<file path="src/rtl/uart_bus_bridge_pkg.sv">
// Shared types and constants for the serial-to-memory-bus debug bridge.
package uart_bus_pkg;

  typedef enum logic [2:0] {
    ST_IDLE,
    ST_ADDR,
    ST_DATA,
    ST_REQ,
    ST_WWAIT,
    ST_RWAIT,
    ST_RESP
  } state_t;

  localparam logic [7:0]  DEF_CMD_WRITE      = 8'h57;  // 'W'
  localparam logic [7:0]  DEF_CMD_READ       = 8'h52;  // 'R'
  localparam logic [7:0]  DEF_ACK_BYTE       = 8'h06;
  localparam logic [7:0]  DEF_NAK_BYTE       = 8'h15;
  localparam int unsigned DEF_TIMEOUT_CYCLES = 120000; // 10 ms at 12 MHz

  // Bus addresses are word addresses; the low two bits are never driven.
  function automatic logic [31:0] word_align(input logic [31:0] a);
    return {a[31:2], 2'b00};
  endfunction

endpackage

</file>
<file path="src/rtl/uart_bus_bridge_if.sv">
// Byte-stream and memory-bus signals of the bridge, grouped for port use.
interface uart_bus_bridge_if;
  logic [7:0]  rx_data;
  logic        rx_valid;
  logic [7:0]  tx_data;
  logic        tx_valid;
  logic        tx_ready;
  logic        bus_req;
  logic        bus_gnt;
  logic [31:0] mem_addr;
  logic [31:0] mem_wdata;
  logic [3:0]  mem_wmask;
  logic        mem_rstrb;
  logic [31:0] mem_rdata;
  logic        mem_rbusy;
  logic        mem_wbusy;
  logic        busy;

  // Bridge side: initiator on the memory bus.
  modport master (
    input  rx_data, rx_valid, tx_ready, bus_gnt, mem_rdata, mem_rbusy, mem_wbusy,
    output tx_data, tx_valid, bus_req, mem_addr, mem_wdata, mem_wmask, mem_rstrb, busy
  );

  // Environment side: UART, arbiter and memory.
  modport slave (
    output rx_data, rx_valid, tx_ready, bus_gnt, mem_rdata, mem_rbusy, mem_wbusy,
    input  tx_data, tx_valid, bus_req, mem_addr, mem_wdata, mem_wmask, mem_rstrb, busy
  );
endinterface

</file>
<file path="src/rtl/bridge_byte_shifter.sv">
// 32-bit word assembled from / serialized into bytes, LSB first.
module bridge_byte_shifter (
  input  logic        clk,
  input  logic        reset,
  input  logic        i_clear,
  input  logic        i_load,
  input  logic [31:0] i_word,
  input  logic        i_shift,
  input  logic [7:0]  i_byte,
  input  logic        i_advance,
  output logic [31:0] o_word,
  output logic [7:0]  o_byte,
  output logic        o_last
);

  logic [31:0] r_word;
  logic [1:0]  r_idx;

  // Load a whole word, insert a byte at the index, or step the index.
  always_ff @(posedge clk) begin
    if (reset) begin
      r_word <= '0;
      r_idx  <= '0;
    end else if (i_load) begin
      r_word <= i_word;
      r_idx  <= '0;
    end else if (i_shift) begin
      r_word[{r_idx, 3'b000} +: 8] <= i_byte;
      r_idx                        <= r_idx + 2'd1;
    end else if (i_advance) begin
      r_idx <= r_idx + 2'd1;
    end else if (i_clear) begin
      r_idx <= '0;
    end
  end

  assign o_word = r_word;
  assign o_byte = r_word[{r_idx, 3'b000} +: 8];
  assign o_last = (r_idx == 2'd3);

endmodule

</file>
<file path="src/rtl/uart_bus_bridge.sv">
// Serial command parser that issues single-word bus reads/writes for a host.
module uart_bus_bridge
  import uart_bus_pkg::*;
#(
  parameter int unsigned TIMEOUT_CYCLES = DEF_TIMEOUT_CYCLES,
  parameter logic [7:0]  CMD_WRITE      = DEF_CMD_WRITE,
  parameter logic [7:0]  CMD_READ       = DEF_CMD_READ,
  parameter logic [7:0]  ACK_BYTE       = DEF_ACK_BYTE,
  parameter logic [7:0]  NAK_BYTE       = DEF_NAK_BYTE
) (
  input logic              clk,
  input logic              reset,
  uart_bus_bridge_if.master bus
);

  state_t      r_state, w_next;
  logic        r_is_write;
  logic [31:0] r_tmo;
  logic [31:0] r_mem_addr;
  logic [3:0]  r_wmask;
  logic        r_rstrb;
  logic        r_resp_one;

  logic        w_is_cmd, w_collect, w_tmo_hit, w_hs, w_resp_done;
  logic        w_addr_clear, w_addr_shift, w_data_clear, w_data_shift;
  logic        w_resp_load;
  logic [31:0] w_resp_word;

  logic [31:0] w_addr_word, w_data_word;
  logic        w_addr_last, w_data_last, w_resp_last;
  logic [7:0]  w_resp_byte;
  logic [7:0]  w_addr_byte_unused, w_data_byte_unused;
  logic [31:0] w_resp_word_unused;

  assign w_is_cmd    = (bus.rx_data == CMD_WRITE) || (bus.rx_data == CMD_READ);
  assign w_collect   = (r_state == ST_ADDR) || (r_state == ST_DATA);
  assign w_tmo_hit   = w_collect && !bus.rx_valid && ((r_tmo + 32'd1) == TIMEOUT_CYCLES);
  assign w_hs        = (r_state == ST_RESP) && bus.tx_ready;
  assign w_resp_done = r_resp_one || w_resp_last;

  bridge_byte_shifter u_addr (
    .clk(clk), .reset(reset),
    .i_clear(w_addr_clear), .i_load(1'b0), .i_word('0),
    .i_shift(w_addr_shift), .i_byte(bus.rx_data), .i_advance(1'b0),
    .o_word(w_addr_word), .o_byte(w_addr_byte_unused), .o_last(w_addr_last)
  );

  bridge_byte_shifter u_wdata (
    .clk(clk), .reset(reset),
    .i_clear(w_data_clear), .i_load(1'b0), .i_word('0),
    .i_shift(w_data_shift), .i_byte(bus.rx_data), .i_advance(1'b0),
    .o_word(w_data_word), .o_byte(w_data_byte_unused), .o_last(w_data_last)
  );

  bridge_byte_shifter u_resp (
    .clk(clk), .reset(reset),
    .i_clear(1'b0), .i_load(w_resp_load), .i_word(w_resp_word),
    .i_shift(1'b0), .i_byte('0), .i_advance(w_hs),
    .o_word(w_resp_word_unused), .o_byte(w_resp_byte), .o_last(w_resp_last)
  );

  // State register.
  always_ff @(posedge clk) begin
    if (reset) r_state <= ST_IDLE;
    else       r_state <= w_next;
  end

  // Next state and shifter control.
  always_comb begin
    w_next       = r_state;
    w_addr_clear = 1'b0;
    w_addr_shift = 1'b0;
    w_data_clear = 1'b0;
    w_data_shift = 1'b0;
    w_resp_load  = 1'b0;
    w_resp_word  = '0;
    unique case (r_state)
      ST_IDLE: begin
        w_addr_clear = 1'b1;
        w_data_clear = 1'b1;
        if (bus.rx_valid) begin
          if (w_is_cmd) begin
            w_next = ST_ADDR;
          end else begin
            w_resp_load = 1'b1;
            w_resp_word = {24'h0, NAK_BYTE};
            w_next      = ST_RESP;
          end
        end
      end
      ST_ADDR: begin
        w_addr_shift = bus.rx_valid;
        if (bus.rx_valid && w_addr_last) w_next = r_is_write ? ST_DATA : ST_REQ;
        else if (w_tmo_hit)              w_next = ST_IDLE;
      end
      ST_DATA: begin
        w_data_shift = bus.rx_valid;
        if (bus.rx_valid && w_data_last) w_next = ST_REQ;
        else if (w_tmo_hit)              w_next = ST_IDLE;
      end
      ST_REQ: begin
        if (bus.bus_gnt) w_next = r_is_write ? ST_WWAIT : ST_RWAIT;
      end
      ST_WWAIT: begin
        if (!bus.mem_wbusy) begin
          w_resp_load = 1'b1;
          w_resp_word = {24'h0, ACK_BYTE};
          w_next      = ST_RESP;
        end
      end
      ST_RWAIT: begin
        if (!bus.mem_rbusy) begin
          w_resp_load = 1'b1;
          w_resp_word = bus.mem_rdata;
          w_next      = ST_RESP;
        end
      end
      ST_RESP: begin
        if (w_hs && w_resp_done) w_next = ST_IDLE;
      end
      default: w_next = ST_IDLE;
    endcase
  end

  // Inter-byte timeout counter, live only while collecting a packet.
  always_ff @(posedge clk) begin
    if (reset)                              r_tmo <= '0;
    else if (!w_collect || bus.rx_valid || w_tmo_hit) r_tmo <= '0;
    else                                    r_tmo <= r_tmo + 32'd1;
  end

  // Command kind and response length.
  always_ff @(posedge clk) begin
    if (reset) begin
      r_is_write <= 1'b0;
      r_resp_one <= 1'b0;
    end else begin
      if (r_state == ST_IDLE && bus.rx_valid) r_is_write <= (bus.rx_data == CMD_WRITE);
      if (w_resp_load)                        r_resp_one <= (r_state != ST_RWAIT);
    end
  end

  // Bus address and one-cycle strobes; the strobe follows the grant by a cycle
  // so that the registered address is already valid when it fires.
  always_ff @(posedge clk) begin
    if (reset) begin
      r_mem_addr <= '0;
      r_wmask    <= '0;
      r_rstrb    <= 1'b0;
    end else begin
      if (r_state == ST_REQ || r_state == ST_WWAIT || r_state == ST_RWAIT)
        r_mem_addr <= word_align(w_addr_word);
      r_wmask <= (r_state == ST_REQ && bus.bus_gnt && r_is_write)  ? '1 : '0;
      r_rstrb <= (r_state == ST_REQ && bus.bus_gnt && !r_is_write);
    end
  end

  assign bus.tx_data   = w_resp_byte;
  assign bus.tx_valid  = (r_state == ST_RESP);
  assign bus.bus_req   = (r_state == ST_REQ) || (r_state == ST_WWAIT) || (r_state == ST_RWAIT);
  assign bus.mem_addr  = r_mem_addr;
  assign bus.mem_wdata = w_data_word;
  assign bus.mem_wmask = r_wmask;
  assign bus.mem_rstrb = r_rstrb;
  assign bus.busy      = (r_state != ST_IDLE);

endmodule

</file>
<file path="src/flat_wrapper.sv">
// flat-port wrapper written by rule: the top's interface ports become plain ports
module uart_bus_bridge_flat import uart_bus_pkg::*;
#(
  parameter int unsigned TIMEOUT_CYCLES = DEF_TIMEOUT_CYCLES,
  parameter logic [7:0]  CMD_WRITE      = DEF_CMD_WRITE,
  parameter logic [7:0]  CMD_READ       = DEF_CMD_READ,
  parameter logic [7:0]  ACK_BYTE       = DEF_ACK_BYTE,
  parameter logic [7:0]  NAK_BYTE       = DEF_NAK_BYTE
)
  (clk, reset, bus_rx_data, bus_rx_valid, bus_tx_ready, bus_bus_gnt, bus_mem_rdata, bus_mem_rbusy, bus_mem_wbusy, bus_tx_data, bus_tx_valid, bus_bus_req, bus_mem_addr, bus_mem_wdata, bus_mem_wmask, bus_mem_rstrb, bus_busy);
  uart_bus_bridge_if bus_i ();
  input logic clk;
  input logic reset;
  input wire logic [$bits(bus_i.rx_data)-1:0] bus_rx_data;
  input wire logic [$bits(bus_i.rx_valid)-1:0] bus_rx_valid;
  input wire logic [$bits(bus_i.tx_ready)-1:0] bus_tx_ready;
  input wire logic [$bits(bus_i.bus_gnt)-1:0] bus_bus_gnt;
  input wire logic [$bits(bus_i.mem_rdata)-1:0] bus_mem_rdata;
  input wire logic [$bits(bus_i.mem_rbusy)-1:0] bus_mem_rbusy;
  input wire logic [$bits(bus_i.mem_wbusy)-1:0] bus_mem_wbusy;
  output wire logic [$bits(bus_i.tx_data)-1:0] bus_tx_data;
  output wire logic [$bits(bus_i.tx_valid)-1:0] bus_tx_valid;
  output wire logic [$bits(bus_i.bus_req)-1:0] bus_bus_req;
  output wire logic [$bits(bus_i.mem_addr)-1:0] bus_mem_addr;
  output wire logic [$bits(bus_i.mem_wdata)-1:0] bus_mem_wdata;
  output wire logic [$bits(bus_i.mem_wmask)-1:0] bus_mem_wmask;
  output wire logic [$bits(bus_i.mem_rstrb)-1:0] bus_mem_rstrb;
  output wire logic [$bits(bus_i.busy)-1:0] bus_busy;
  assign bus_i.rx_data = bus_rx_data;
  assign bus_i.rx_valid = bus_rx_valid;
  assign bus_i.tx_ready = bus_tx_ready;
  assign bus_i.bus_gnt = bus_bus_gnt;
  assign bus_i.mem_rdata = bus_mem_rdata;
  assign bus_i.mem_rbusy = bus_mem_rbusy;
  assign bus_i.mem_wbusy = bus_mem_wbusy;
  assign bus_tx_data = bus_i.tx_data;
  assign bus_tx_valid = bus_i.tx_valid;
  assign bus_bus_req = bus_i.bus_req;
  assign bus_mem_addr = bus_i.mem_addr;
  assign bus_mem_wdata = bus_i.mem_wdata;
  assign bus_mem_wmask = bus_i.mem_wmask;
  assign bus_mem_rstrb = bus_i.mem_rstrb;
  assign bus_busy = bus_i.busy;
  uart_bus_bridge #(.TIMEOUT_CYCLES(TIMEOUT_CYCLES), .CMD_WRITE(CMD_WRITE), .CMD_READ(CMD_READ), .ACK_BYTE(ACK_BYTE), .NAK_BYTE(NAK_BYTE)) u_core (.clk(clk), .reset(reset), .bus(bus_i));
endmodule
</file>
<file path="config.mk">
export PLATFORM = ihp-sg13g2
export DESIGN_NAME = uart_bus_bridge_flat
export DESIGN_NICKNAME = d
export VERILOG_FILES = /design/src/rtl/uart_bus_bridge_pkg.sv /design/src/rtl/uart_bus_bridge_if.sv /design/src/rtl/bridge_byte_shifter.sv /design/src/rtl/uart_bus_bridge.sv /design/src/flat_wrapper.sv
export SDC_FILE = /design/constraint.sdc
export NUM_CORES = 1
export LEC_CHECK = 0
export BUFFER_PORTS_ARGS = -buffer_cell sg13g2_buf_2
export CAP_MARGIN = 20
export CORE_ASPECT_RATIO = 0.5
export CORE_MARGIN = 20
export CORE_UTILIZATION = 25
export DETAILED_ROUTE_END_ITERATION = 10
export GPL_ROUTABILITY_DRIVEN = 0
export PLACE_DENSITY = 0.53
export RECOVER_POWER = 25
export SLEW_MARGIN = 15
export SYNTH_ARGS = -nofsm -noshare
export SYNTH_HDL_FRONTEND = slang
export SYNTH_SLANG_ARGS = --single-unit
</file>
<file path="constraint.sdc">
create_clock -name clk -period 1.6 [get_ports clk]
set_input_delay 0.16 -clock clk [delete_from_list [all_inputs] [get_ports clk]]
set_output_delay 0.16 -clock clk [all_outputs]
set_load 0.005 [all_outputs]
</file>
[Yosys cells after proc, flatten, opt, wreduce, memory -nomap -nowiden]
Index checks and enable logic that the tools add are counted.
Cells by class
  add/subtract/negate cells: 6
  multipliers: 0
  divide/modulo/power cells: 0
  $lt $le $gt $ge: 0
  equal/unequal tests: 18
  shift-type cells: 5
  multiplexer cells: 31
  bitwise logic cells: 0
  reductions and logical operators: 27
Operators by type and width (number)
  one-hot mux 32 bit (3 select lines): 1
  bitwise mux 32 bit: 2
  2-to-1 mux 32 bit: 2
  variable shift 8 x 7 -> 32 bit (first input constant): 2
  indexed part select 8 x 7 -> 32 bit: 2
  adder 32 x 1 -> 32 bit (second input constant): 1
  equality test 32 x 17 -> 1 bit (second input constant): 1
  indexed part select 32 x 6 -> 8 bit: 1
  2-to-1 mux 3 bit: 10
  one-hot mux 3 bit (7 select lines): 1
  equality test 8 x 7 -> 1 bit (second input constant): 2
  negator 5 -> 7 bit: 2
  logical AND 1 bit: 10
  equality test 3 bit (second input constant): 3
  2-to-1 mux 1 bit: 9
  inequality test 2 bit (second input constant): 4
  logical OR 1 bit: 7
  adder 2 x 1 -> 2 bit (second input constant): 3
  equality test 2 bit (second input constant): 3
  equality test 3 x 2 -> 1 bit (second input constant): 2
  2-to-1 mux 2 bit: 3
  2-to-1 mux 5 bit: 1
  AND reduction 5 bit: 1
  2-to-1 mux 4 bit: 1
  other kinds (9): 13
Storage, ports and cells
  register bits after elaboration: 174
  bits in latches: 0
  RAM bits: 0
  bits in read-only memories: 0
  input bits: 47
  output and inout bits: 80
  memories: 0

[Depth between registers and ports, before layout]
Gate-level depths: netlist of run 1.
  depth in word-level cells: 7
  gate-level depth with buffers: 10
  gate-level depth less buffers: 6

[Modules after synthesis]
Synthesis of run 1 repeated with hierarchy kept, for this count alone.
Second synthesis, totals
  cell total of the unflattened synthesis: 1094
  area total of the unflattened synthesis: 18109.1 µm²
Modules (own cells, without submodules)
  bridge_byte_shifter (u_core.u_addr ...): instances 2, cells an instance 211, area each 3739.3 µm², seq. area each 1665.6 µm²
  uart_bus_bridge: instances 1, cells an instance 455, area each 7012.6 µm², seq. area each 3380.2 µm²
  bridge_byte_shifter (u_core.u_wdata): instances 1, cells an instance 217, area each 3617.9 µm², seq. area each 1665.6 µm²

[Worst setup path before layout of run 1]
Ideal clock, no wire load.
  path kind: reg-to-reg
  from: register u_core.r_tmo[14]
  to: register u_core.r_state[0]
  arrival: 1.321 ns
  data required time: 1.472 ns
  setup slack: 0.151 ns
  cell stages (with the launch flop): 10
  path buffers: 3
  clock period less this slack: 1.449 ns
  cell sequence: dfrbpq_1 -> buf_2 -> and3_1 -> buf_2 -> and4_1 -> and4_1 -> buf_4 -> mux2_1 -> nor4_1 -> o21ai_1
Between the ends
  word-level cells in the longest chain between the ends: 6
  elaborated cells on any way between the ends: 7
RTL lines
  start: declaration: line uart_bus_bridge.sv:18  | logic [31:0] r_tmo;
  start signal: assignment: line uart_bus_bridge.sv:129  | else r_tmo <= r_tmo + 32'd1;
  adder 32 x 1 -> 32 bit *: line uart_bus_bridge.sv:37  | assign w_tmo_hit = w_collect && !bus.rx_valid && ((r_tmo + 32'd1) == TIMEOUT_CYCLES);
  equality test 32 x 17 -> 1 bit *: line uart_bus_bridge.sv:37
  logical AND 1 bit *: line uart_bus_bridge.sv:37
  2-to-1 mux 3 bit *
  2-to-1 mux 3 bit (on tied branches)
  one-hot mux 3 bit (7 select lines) *
  end signal: assignment: line uart_bus_bridge.sv:65  | else r_state <= w_next;
  end: declaration: line uart_bus_bridge.sv:16  | state_t r_state, w_next;
Every way passes the cells marked *; elsewhere a longest branch is shown, timed or not.
A chain may end at the register's enable or synchronous reset.

[Worst setup path in the final report of run 1]
  from: register u_core.r_tmo[8]
  to: register u_core.r_tmo[16]
Between the ends
  word-level cells in the longest chain between the ends: 5
RTL lines
  adder 32 x 1 -> 32 bit *: line uart_bus_bridge.sv:37, uart_bus_bridge.sv:129
  equality test 32 x 17 -> 1 bit: line uart_bus_bridge.sv:37
  logical AND 1 bit: line uart_bus_bridge.sv:37
  logical OR 1 bit: line uart_bus_bridge.sv:128  | else if (!w_collect || bus.rx_valid || w_tmo_hit) r_tmo <= '0;
  OR reduction 2 bit (no line)
Marked as above.

==> results by group, run 1 <==
Outcome
  • Result of the run: complete, but fails checks
  • Failing checks: max-fanout violations

Place
  • Port Buf Inserts: 124
  • Post-DP Area: 16,900 sq um
  • Dpl hpwl: 23.4 mm
  • Pre-CTS setup slack: -0.00540 ns

Clocking
  • H-tree Lvls: 5
  • Clock Latency Late Sink: 0.30 ns
  • Clock-pin slew on the worst setup and hold paths: 0.02 ns
  • Max Root-Sink Buffers: 3
  • Num CTS Buffers: 49
  • CTS Root Cell: buf_16
  • Clk sinks: 169
  • CTS tree: built

Die
  • IO Pins: 127
  • Tapcells: 0
  • Core box area: 56,800 sq um
  • # rows: 44
  • Die area: 80,700 sq um
  • Die width: 382 microns
  • Die height: 211 microns
  • Initial Utilization: 25.8%

Route
  • Via Count: 6,357
  • Antenna-violating nets left: 0
  • Total wire length: 30.2 mm
  • WL Metal4: 630 microns
  • Via/cell ratio: 5.30
  • 1st-iter DRT viols: 281
  • Metal3 WL post-DR: 10.7 mm
  • WL/cell: 25.2 microns
  • Pre-antenna DRT Iters: 4
  • DRC viols: 0
  • DRT Metal2 WL: 18.9 mm

Power and ir drop
  • Power Total: 12.9 mW
  • Leakage: 2450 nW
  • Peak supply drop: 12,900 uV
  • Power density cells: 669 nW/um^2

Timing
  • Final Hold Viols: 0
  • Worst clock skew: 0.0196 ns
  • Final Max Tran Viols: 0
  • Setup WS post-layout: 0.0971 ns
  • Setup violators final: 0
  • Fmax achieved: 0.665 GHz
  • Period utilisation layout: 93.9%
  • Final Hold Slack: 0.0606 ns
  • Shortest period the worst path allows: 1.50 ns
  • Worst-Margin Slew: 0.427 ns
  • Max-slew headroom: 83.0%
  • RSZ-0062 raised after global routing: false
  • Max-fanout violation count: 1

Flow run
  • MaxCap Viol Count: 0

Layout
  • Share of cells above drive strength 1: 10.9%
  • Total Nets Final: 1,240
  • Antenna Cells: 0
  • Finished Cell Area: 19,200 sq um
  • Most frequent cells in the layout: nand2_1 (169), dfrbpq_1 (169), tiehi (169)
  • P&R area growth vs syn: 31.3%
  • Layout fillers: 3,670

Synthesis
  • Synth top area cells: dfrbpq_1 (57%), nand2_1 (8.4%), a21oi_1 (5.9%), mux4_1 (2.3%), a22oi_1 (2.3%)
  • Synth top area share: 56.6%
  • Synthesis Warnings: 1
  • Top_reg_cell synth: dfrbpq_1
  • Synthesized area per cell: 17.6 sq um
  • Seq cells post-synth: 169
  • Synth cell types: 35
  • Area leader, netlist: dfrbpq_1
  • Mapped Cells: 831
  • Mapped cell area: 14,600 sq um
  • Sequential-to-total area share from yosys stat: 56.6%

Setup path
  • Worst path bufs/invs: 2
  • Worst path cell trace: nand3_1 > nor4_2 > buf_2 > a21oi_1 > o21ai_1 > nor3_2 > buf_2 > a221oi_1
  • Crit path launch type: flip-flop
  • Max incr delay on CP: 0.23 ns
  • Most frequent CP cell: buf_2
  • Number of cells on the critical path: 8
  • R2r setup slk: 0.1 ns
  • Worst Path Max Fanout: 8
  • Worst path slowest cell: dfrbpq_1
  • Worst EP arrival: 1.65 ns
  • Crit Path Class: flip-flop to flip-flop
  • Crit path max-delay family: simple AND/OR/NAND/NOR gates
  • Worst Setup End Kind: flip-flop
  • Worst Path Required: 1.74 ns
  • Register-to-Register Path Depth: 8

Min path
  • HP Class: primary input to flip-flop
  • Worst hold stages: 3

GRT
  • Pin count of the biggest net entering global routing: 17
  • Initial antenna violation count: 0
  • Vias in the first global route: 6,760
  • First-pass GRT wire length: 46.6 mm
  • GRT Util Overall: 4.85%
  • GRT Residual Overflow: 0
[stage by stage]
stage	instances	utilization, %	setup TNS [ns]
6_report	1200	33.8	0
3_5_place_dp	1128	29.7	-0.00753
4_1_cts	1186	33.7	0
5_1_grt	1200	33.8	0
2_1_floorplan	1000	-	0
3_3_place_gp	1128	29.7	0
[where the power goes]
group	switching, mW	internal (mW)
sequential	0.0520	5.85
clock	1.67	4.45
combinational	0.511	0.329
total	2.23	10.6
[area by class of cell]
cell class | instances | area (sq um) | share of cell area [%]
inverter | 39 | 212 | 1.10
multi-input combinational | 549 | 5450 | 28.3
sequential | 169 | 8280 | 43.1
clock buffer | 49 | 2220 | 11.6
timing repair buffer | 214 | 1780 | 9.25
clock inverter | 9 | 49.0 | 0.255
tie | 171 | 1240 | 6.45
[synthesized netlist by cell type (all sizes together) (2+ instances only)]
cell,instances
nand3b,3
a22oi,31
mux4,9
buf,72
and2,29
and3,3
nand3,15
inv,39
xnor2,12
xor2,22
nand4,11
or4,2
dfrbpq,169
o21ai,9
a21oi,96
nand2b,31
a221oi,4
nor2,45
and4,5
nor2b,2
nand2,171
a21o,2
nor4,10
mux2,18
nor3,14
or2,4
[timing repair]
action,in CTS,in global routing
hold buffers,0,10
pin swaps,0,3
endpoints found under the hold margin,0,10
gates resized for setup,1,2
setup buffers,0,4
setup endpoints to repair,2,14
[worst register-to-register path, stage delays in order (launching register included)]
cell and delay [ns]:
dfrbpq_1 0.23, nand3_1 0.18, nor4_2 0.22, buf_2 0.17, a21oi_1 0.09, o21ai_1 0.17, nor3_2 0.08, buf_2 0.10
a221oi_1 0.13
[registers in the layout (all words and copies together) (netlist names)]
name                   cells
u_core.bus.mem_rstrb       1
u_core.u_wdata.o_word     32
u_core.u_resp.r_idx        2
u_core.r_tmo              32
u_core.u_addr.o_word      30
u_core.bus.mem_addr       30
u_core.u_wdata.r_idx       2
u_core.bus.mem_wmask       1
u_core.r_is_write          1
u_core.u_resp.o_word      32
u_core.r_state             3
u_core.r_resp_one          1
u_core.u_addr.r_idx        2
[kinds of logic (layout without fill, tap and decap cells)]
family	count (synthesis)	after routing	share of synthesized area [%]
compound gates	142	142	9.37
xor+xnor	34	34	3.37
buf+inv	111	311	6.22
flops	169	169	56.6
mux	27	27	4.57
other cells	2	171	0.0992
simple gates	346	346	19.8
[layer usage]
layer,part of all wire (%),global-route usage (%)
Metal2,62,13.6
Metal3,36,6.55
Metal4,2.1,0
Metal5,0,0
[final timing paths]
path / startpoint / end
min: bus_mem_rdata[13] / u_core.u_resp.o_word[13]
max reg2reg: u_core.r_tmo[8] / u_core.r_tmo[16]
max: u_core.r_tmo[8] / u_core.r_tmo[16]
min reg2reg: u_core.bus.mem_addr[5] / u_core.bus.mem_addr[5]
Note: power is estimated with default switching activity, not from simulation.
==> inputs of run 2 (changes only) <==
==> constraint.sdc (replaced) <==
create_clock -name clk -period 1.6 [get_ports clk]
set_input_delay 0.16 -clock clk [delete_from_list [all_inputs] [get_ports clk]]
set_output_delay 0.16 -clock clk [all_outputs]
set_load 0.05 [all_outputs]
==> run 2 against run 1 <==
  * Cell area barely moved
  * Largest power group unchanged
  * Worst setup slack gained 0.0036 ns
  * The run still ends with max-fanout violations unresolved
  * Non-clock buffer count shrank 4
  * Register-to-register slack about the same
  * Highest routed layer is now Metal5
  * Cell count is 0.33% lower
  * Clock-buffer cell count unchanged
  * Maximum frequency grew 0.24%
  * Critical path type unchanged
  * Clock power is essentially flat
==> results by group, run 2 (synthesis results as in run 1) <==
Setup path
  • R2r setup slk: 0.10 ns (about the same)
  • Worst Setup End Kind: flip-flop
  • Max incr delay on CP: 0.23 ns (about the same)
  • Worst EP arrival: 1.66 ns (about the same)
  • Crit Path Class: flip-flop to flip-flop
  • Worst path slowest cell: dfrbpq_1
  • Worst Path Max Fanout: 6 (-2)
  • Worst path cell trace: nand4_1 > buf_2 > buf_1 > nor2_1 > and4_1 > buf_1 > nand4_1 > xor2_1 > nor2_1
  • Worst path bufs/invs: 3 (+1)
  • Crit path launch type: flip-flop
  • Worst Path Required: 1.76 ns (+0.02 ns)
  • Crit path max-delay family: simple AND/OR/NAND/NOR gates
  • Register-to-Register Path Depth: 9 (+1)
  • RR Startpoint: u_core.r_tmo[0]
  • Worst reg2reg endpoint: u_core.r_tmo[31]

Outcome
  • Failing checks: max-fanout violations
  • Result of the run: complete, but fails checks

Route
  • Via/cell ratio: 5.42 (+2.3%)
  • Metal3 WL post-DR: 10.8 mm (+0.80%)
  • WL Metal4: 424 microns (-33%)
  • DR top layer: Metal5
  • WL/cell: 25.6 microns (+1.5%)
  • Total wire length: 30.6 mm (+1.2%)
  • Pre-antenna DRT Iters: 4 (unchanged)
  • Antenna-violating nets left: 0 (unchanged)
  • DRT Metal2 WL: 19.3 mm (+2.4%)
  • Via Count: 6,481 (+2.0%)
  • DRC viols: 0 (unchanged)
  • 1st-iter DRT viols: 261 (-7.1%)

Power and ir drop
  • Peak supply drop: 26,000 uV (+100%)
  • Leakage: 2450 nW (about the same)
  • Power Total: 13.0 mW (+1.1%)
  • Power density cells: 677 nW/um^2 (+1.2%)

Place
  • DP Cell Count: 1,130 (+0.18%)
  • Pre-CTS setup slack: -0.0428 ns (-0.0374 ns)
  • Port Buf Inserts: 124 (unchanged)
  • Dpl hpwl: 23.4 mm (+0.15%)

Timing
  • Final Max Tran Viols: 0 (unchanged)
  • Setup violators final: 0 (unchanged)
  • Max-fanout violation count: 1 (unchanged)
  • Worst-Margin Slew: 0.353 ns (-0.0743 ns)
  • Shortest period the worst path allows: 1.50 ns (-0.00359 ns)
  • Final Hold Viols: 0 (unchanged)
  • Period utilisation layout: 93.7% (-0.22 points)
  • Max-slew headroom: 85.9% (+3.0 points)
  • Final Hold Slack: 0.0555 ns (-0.00513 ns)
  • Worst clock skew: 0.0177 ns (-0.00194 ns)
  • Setup WS post-layout: 0.101 ns (+0.00359 ns)
  • Fmax achieved: 0.667 GHz (+0.24%)

Flow run
  • MaxCap Viol Count: 0 (unchanged)

Clocking
  • Num CTS Buffers: 49 (unchanged)
  • Clk sinks: 169 (unchanged)
  • CTS tree: built
  • Max Root-Sink Buffers: 3 (unchanged)
  • H-tree Lvls: 5 (unchanged)
  • Clock Latency Late Sink: 0.30 ns (about the same)
  • CTS Root Cell: buf_16
  • Clock-pin slew on the worst setup and hold paths: 0.02 ns (about the same)

Layout
  • Footprint of the multi-input gates: 5460 sq um (+0.20%)
  • Reg area: 8280 sq um (unchanged)
  • Share of cells above drive strength 1: 11.2% (+0.29 points)
  • Antenna Cells: 0 (unchanged)
  • Util after Layout: 33.8% (about the same)
  • Finished Layout Cells: 1,196 (-0.33%)
  • P&R area growth vs syn: 31.3% (about the same)
  • Most frequent cells in the layout: nand2_1 (169), dfrbpq_1 (169), tiehi (169)
  • Total Nets Final: 1,236 (-0.32%)
  • Layout fillers: 3,685 (+0.41%)

GRT
  • Initial antenna violation count: 0 (unchanged)
  • First-pass GRT wire length: 47.0 mm (+0.69%)
  • GRT Residual Overflow: 0 (unchanged)
  • Pin count of the biggest net entering global routing: 17 (unchanged)
  • Vias in the first global route: 6,684 (-1.1%)
  • GRT Util Overall: 4.90% (+0.051 points)

Min path
  • Hold wc startpoint: bus_bus_gnt
  • HP Class: primary input to flip-flop
  • Hold worst-path end: u_core.bus.mem_rstrb
  • Worst hold stages: 3 (unchanged)

Die
  • Tapcells: 0 (unchanged)
  • Core box area: 56,800 sq um (unchanged)
  • Die width: 382 microns (unchanged)
  • IO Pins: 127 (unchanged)
  • Die height: 211 microns (unchanged)
  • Die area: 80,700 sq um (unchanged)
  • Initial Utilization: 25.8% (unchanged)
  • # rows: 44 (unchanged)
==> run 2: cell types whose count changed in the layout (fill, tap and decap cells not counted), sizes merged <==
cell | previous run | this run
dlygate4sd3 | 10 | 4
buf | 253 | 255
==> run 2: repair_timing <==
item	CTS	global route
pin swaps	0	7
endpoints found under the setup margin	2	16
hold endpoints to repair	0	4
setup buffers	0	4
hold buffers	0	4
gates resized for setup	1	4
==> run 2: worst max-delay path by stage <==
| stage | from | end | slack [ns] | depth (start not counted) |
|---|---|---|---|---|
| 3_5_place_dp | u_core.r_tmo[0] | u_core.r_state[1] | -0.04 | 7 |
| 5_1_grt | u_core.r_tmo[1] | u_core.r_tmo[31] | -0.01 | 9 |
| 6_report | u_core.r_tmo[0] | u_core.r_tmo[31] | 0.10 | 9 |
| 3_3_place_gp | u_core.r_tmo[0] | u_core.r_tmo[16] | 0.11 | 7 |
| 2_1_floorplan | u_core.r_tmo[14] | u_core.r_state[0] | 0.15 | 9 |
| 4_1_cts | u_core.r_tmo[0] | u_core.r_tmo[16] | 0.0007 | 7 |
==> run 2: metal layers <==
layer   vias to the layer above  GRT usage (%)
Metal1                     3467              -
Metal2                     2922           13.9
Metal3                       90           6.50
Metal5                        -              0
Metal4                        2              0
==> run 2: cell type report <==
cell class	instances	area share, %
tie cells	171	6.46
multi-input cells	549	28.4
clock inverters	9	0.255
inverters	39	1.11
repair buffers	210	9.16
clock buffers	49	11.6
flip-flops and latches	169	43.1
==> run 2: tightest hold or removal path, cell delays in order <==
cell and delay (ns):
buf_2 0.07, nand2_1 0.03, nor4_1 0.04
==> run 2: per-stage QoR <==
step	TNS (ns)	area, sq um
2_1_floorplan	0	15900
3_3_place_gp	0	16900
3_5_place_dp	-0.0736	16900
4_1_cts	0	19200
5_1_grt	-0.0118	19200
6_report	0	19200
==> run 2: where the power goes <==
part           internal [mW]  switching (mW)
sequential              5.85          0.0525
clock                   4.45            1.67
combinational          0.326           0.657
==> inputs of run 3 (changes only) <==
- CORE_UTILIZATION: 25 -> 57
- PLACE_DENSITY: 0.53 -> 0.93
==> run 3 against run 2 <==
  * The run still ends with max-fanout violations unresolved
  * Cell area down 1.3%
  * Non-clock buffer count increased by 27
  * Flip-flop and latch count is the same
  * Routed wire length up 17%
  * Total power fell by 12%
==> results by group, run 3 (synthesis results as in run 1) <==
Outcome
  • Result of the run: complete, but fails checks
  • Failing checks: max-fanout violations

Layout
  • Finished Cell Area: 19,000 sq um (-1.3%)
  • Util after Layout: 76.6% (+43 points)
  • Antenna Cells: 0 (unchanged)
  • Layout fillers: 859 (-77%)
  • Total Nets Final: 1,263 (+2.2%)
  • Share of cells above drive strength 1: 16.0% (+4.8 points)
  • P&R area growth vs syn: 29.6%
  • Footprint of the multi-input gates: 5450 sq um (about the same)
  • Most frequent cells in the layout: nand2_1 (169), tiehi (169), dfrbpq_1 (168)
  • Reg area: 8280 sq um (about the same)

Route
  • Via Count: 7,568 (+17%)
  • Via/cell ratio: 6.19 (+14%)
  • Pre-antenna DRT Iters: 5 (+1)
  • 1st-iter DRT viols: 753 (+190%)
  • WL/cell: 29.3 microns (+14%)
  • DRC viols: 0 (unchanged)
  • Antenna-violating nets left: 0 (unchanged)
  • Total wire length: 35.8 mm (+17%)

Timing
  • Worst clock skew: 0.0114 ns (-0.00626 ns)
  • Setup violators final: 0 (unchanged)
  • Final Hold Slack: 0.0453 ns (-0.0102 ns)
  • Final Max Tran Viols: 0 (unchanged)
  • Max-slew headroom: 88.1% (+2.2 points)
  • Period utilisation layout: 99.2% (+5.5 points)
  • Shortest period the worst path allows: 1.59 ns (+0.0884 ns)
  • Setup WS post-layout: 0.0123 ns (-0.0884 ns)
  • Final Hold Viols: 0 (unchanged)
  • RSZ-0062 raised after global routing: true
  • Max-fanout violation count: 1 (unchanged)
  • Fmax achieved: 0.630 GHz (-5.6%)
  • Worst-Margin Slew: 0.298 ns (-0.0551 ns)

Die
  • # rows: 29 (-34%)
  • Tapcells: 0 (unchanged)
  • Die width: 267 microns (-30%)
  • Initial Utilization: 59.1% (+33 points)
  • Core box area: 24,800 sq um (-56%)
  • IO Pins: 127 (unchanged)
  • Die area: 40,900 sq um (-49%)
  • Die height: 153 microns (-27%)

Clocking
  • Clock-pin slew on the worst setup and hold paths: 0.03 ns (about the same)
  • Num CTS Buffers: 49 (unchanged)
  • CTS Root Cell: buf_8
  • Max Root-Sink Buffers: 3 (unchanged)
  • CTS tree: built
  • Clock Latency Late Sink: 0.38 ns (+0.08 ns)
  • H-tree Lvls: 5 (unchanged)
  • Clk sinks: 169 (unchanged)

Setup path
  • Worst Path Required: 1.84 ns (+0.08 ns)
  • Worst path cell trace: and3_1 > and4_1 > and4_1 > mux2_1 > nor4_1 > buf_1 > o21ai_1
  • Crit Path Class: flip-flop to flip-flop
  • Crit path max-delay family: simple AND/OR/NAND/NOR gates
  • Worst Setup End Kind: flip-flop
  • Worst EP arrival: 1.83 ns (+0.17 ns)
  • Crit path launch type: flip-flop
  • Most frequent CP cell: and4_1
  • Worst path bufs/invs: 1 (-2)
  • Max incr delay on CP: 0.24 ns (about the same)
  • Worst path slowest cell: dfrbpq_1
  • Worst Path Max Fanout: 6 (unchanged)

GRT
  • Vias in the first global route: 7,258 (+8.6%)
  • GRT Util Overall: 11.2% (+6.3 points)
  • Initial antenna violation count: 0 (unchanged)
  • First-pass GRT wire length: 53.0 mm (+13%)
  • GRT Residual Overflow: 0 (unchanged)
  • Pin count of the biggest net entering global routing: 17 (unchanged)

Min path
  • HP Class: primary input to flip-flop

Power and ir drop
  • Power density cells: 602 nW/um^2 (-11%)
  • Leakage: 524 nW (-79%)
  • Power Total: 11.4 mW (-12%)
  • Peak supply drop: 10,700 uV (-59%)

Place
  • Pre-CTS setup slack: 0.0440 ns (+0.0868 ns)
  • Port Buf Inserts: 124 (unchanged)
  • Post-DP Area: 16,800 sq um (-0.43%)
  • Dpl hpwl: 22.9 mm (-2.3%)

Flow run
  • MaxCap Viol Count: 0 (unchanged)
## run 3: cell count changes in the layout (fill, tap and decap cells not counted), sizes merged
cell / previous run / this run
dlygate4sd3: 4 / 26
buf: 255 / 260
## run 3: worst paths after layout
path	endpoint	startpoint	slack, ns	cells past startpoint
worst max-delay path	u_core.r_state[0]	u_core.r_tmo[14]	0.01	7
worst min-delay path	u_core.u_resp.o_word[5]	bus_mem_rdata[5]	0.05	3
worst max register to register	u_core.r_state[0]	u_core.r_tmo[14]	0.01	7
worst min register to register	u_core.u_wdata.o_word[12]	u_core.u_wdata.o_word[12]	0.30	2
## run 3: metal layers
layer	global-route usage (%)	vias to the layer above	wire length, microns
Metal2	32.4	3573	20300
Metal5	0	-	6
Metal4	1.23	2	3330
Metal1	-	3517	-
Metal3	13.5	476	12100
## run 3: area by class of cell
type	instances	area share, %
Timing Repair Buffer	237	11.8
Inverter	39	1.13
Multi-Input combinational cell	549	28.7
Tie cell	171	6.54
Clock inverter	9	0.258
Sequential cell	169	43.6
Clock buffer	49	7.92
## run 3: worst min-delay path: cells and delay by family
family / cells / cell delay, ns
buffers and inverters: 2 / 0.12
AOI/OAI and AO/OA: 1 / 0.08
## run 3: per-stage QoR
step | instances | setup TNS (ns)
2_1_floorplan | 1000 | 0
3_3_place_gp | 1126 | 0
3_5_place_dp | 1126 | 0
4_1_cts | 1210 | 0
5_1_grt | 1223 | -0.365
6_report | 1223 | 0
## run 3: repair_timing
action                                  in CTS  in global routing
pin swaps                                    0                  6
hold buffers                                26                  0
gates resized for setup                      8                  7
hold endpoints to repair                    28                  0
setup buffers                                0                 13
endpoints found under the setup margin       9                 59
## run 3: where the power goes
group | internal, mW | total (mW) | switching [mW]
clock network | 2.98 | 4.45 | 1.46
registers | 5.84 | 5.89 | 0.0490
logic | 0.378 | 1.10 | 0.718
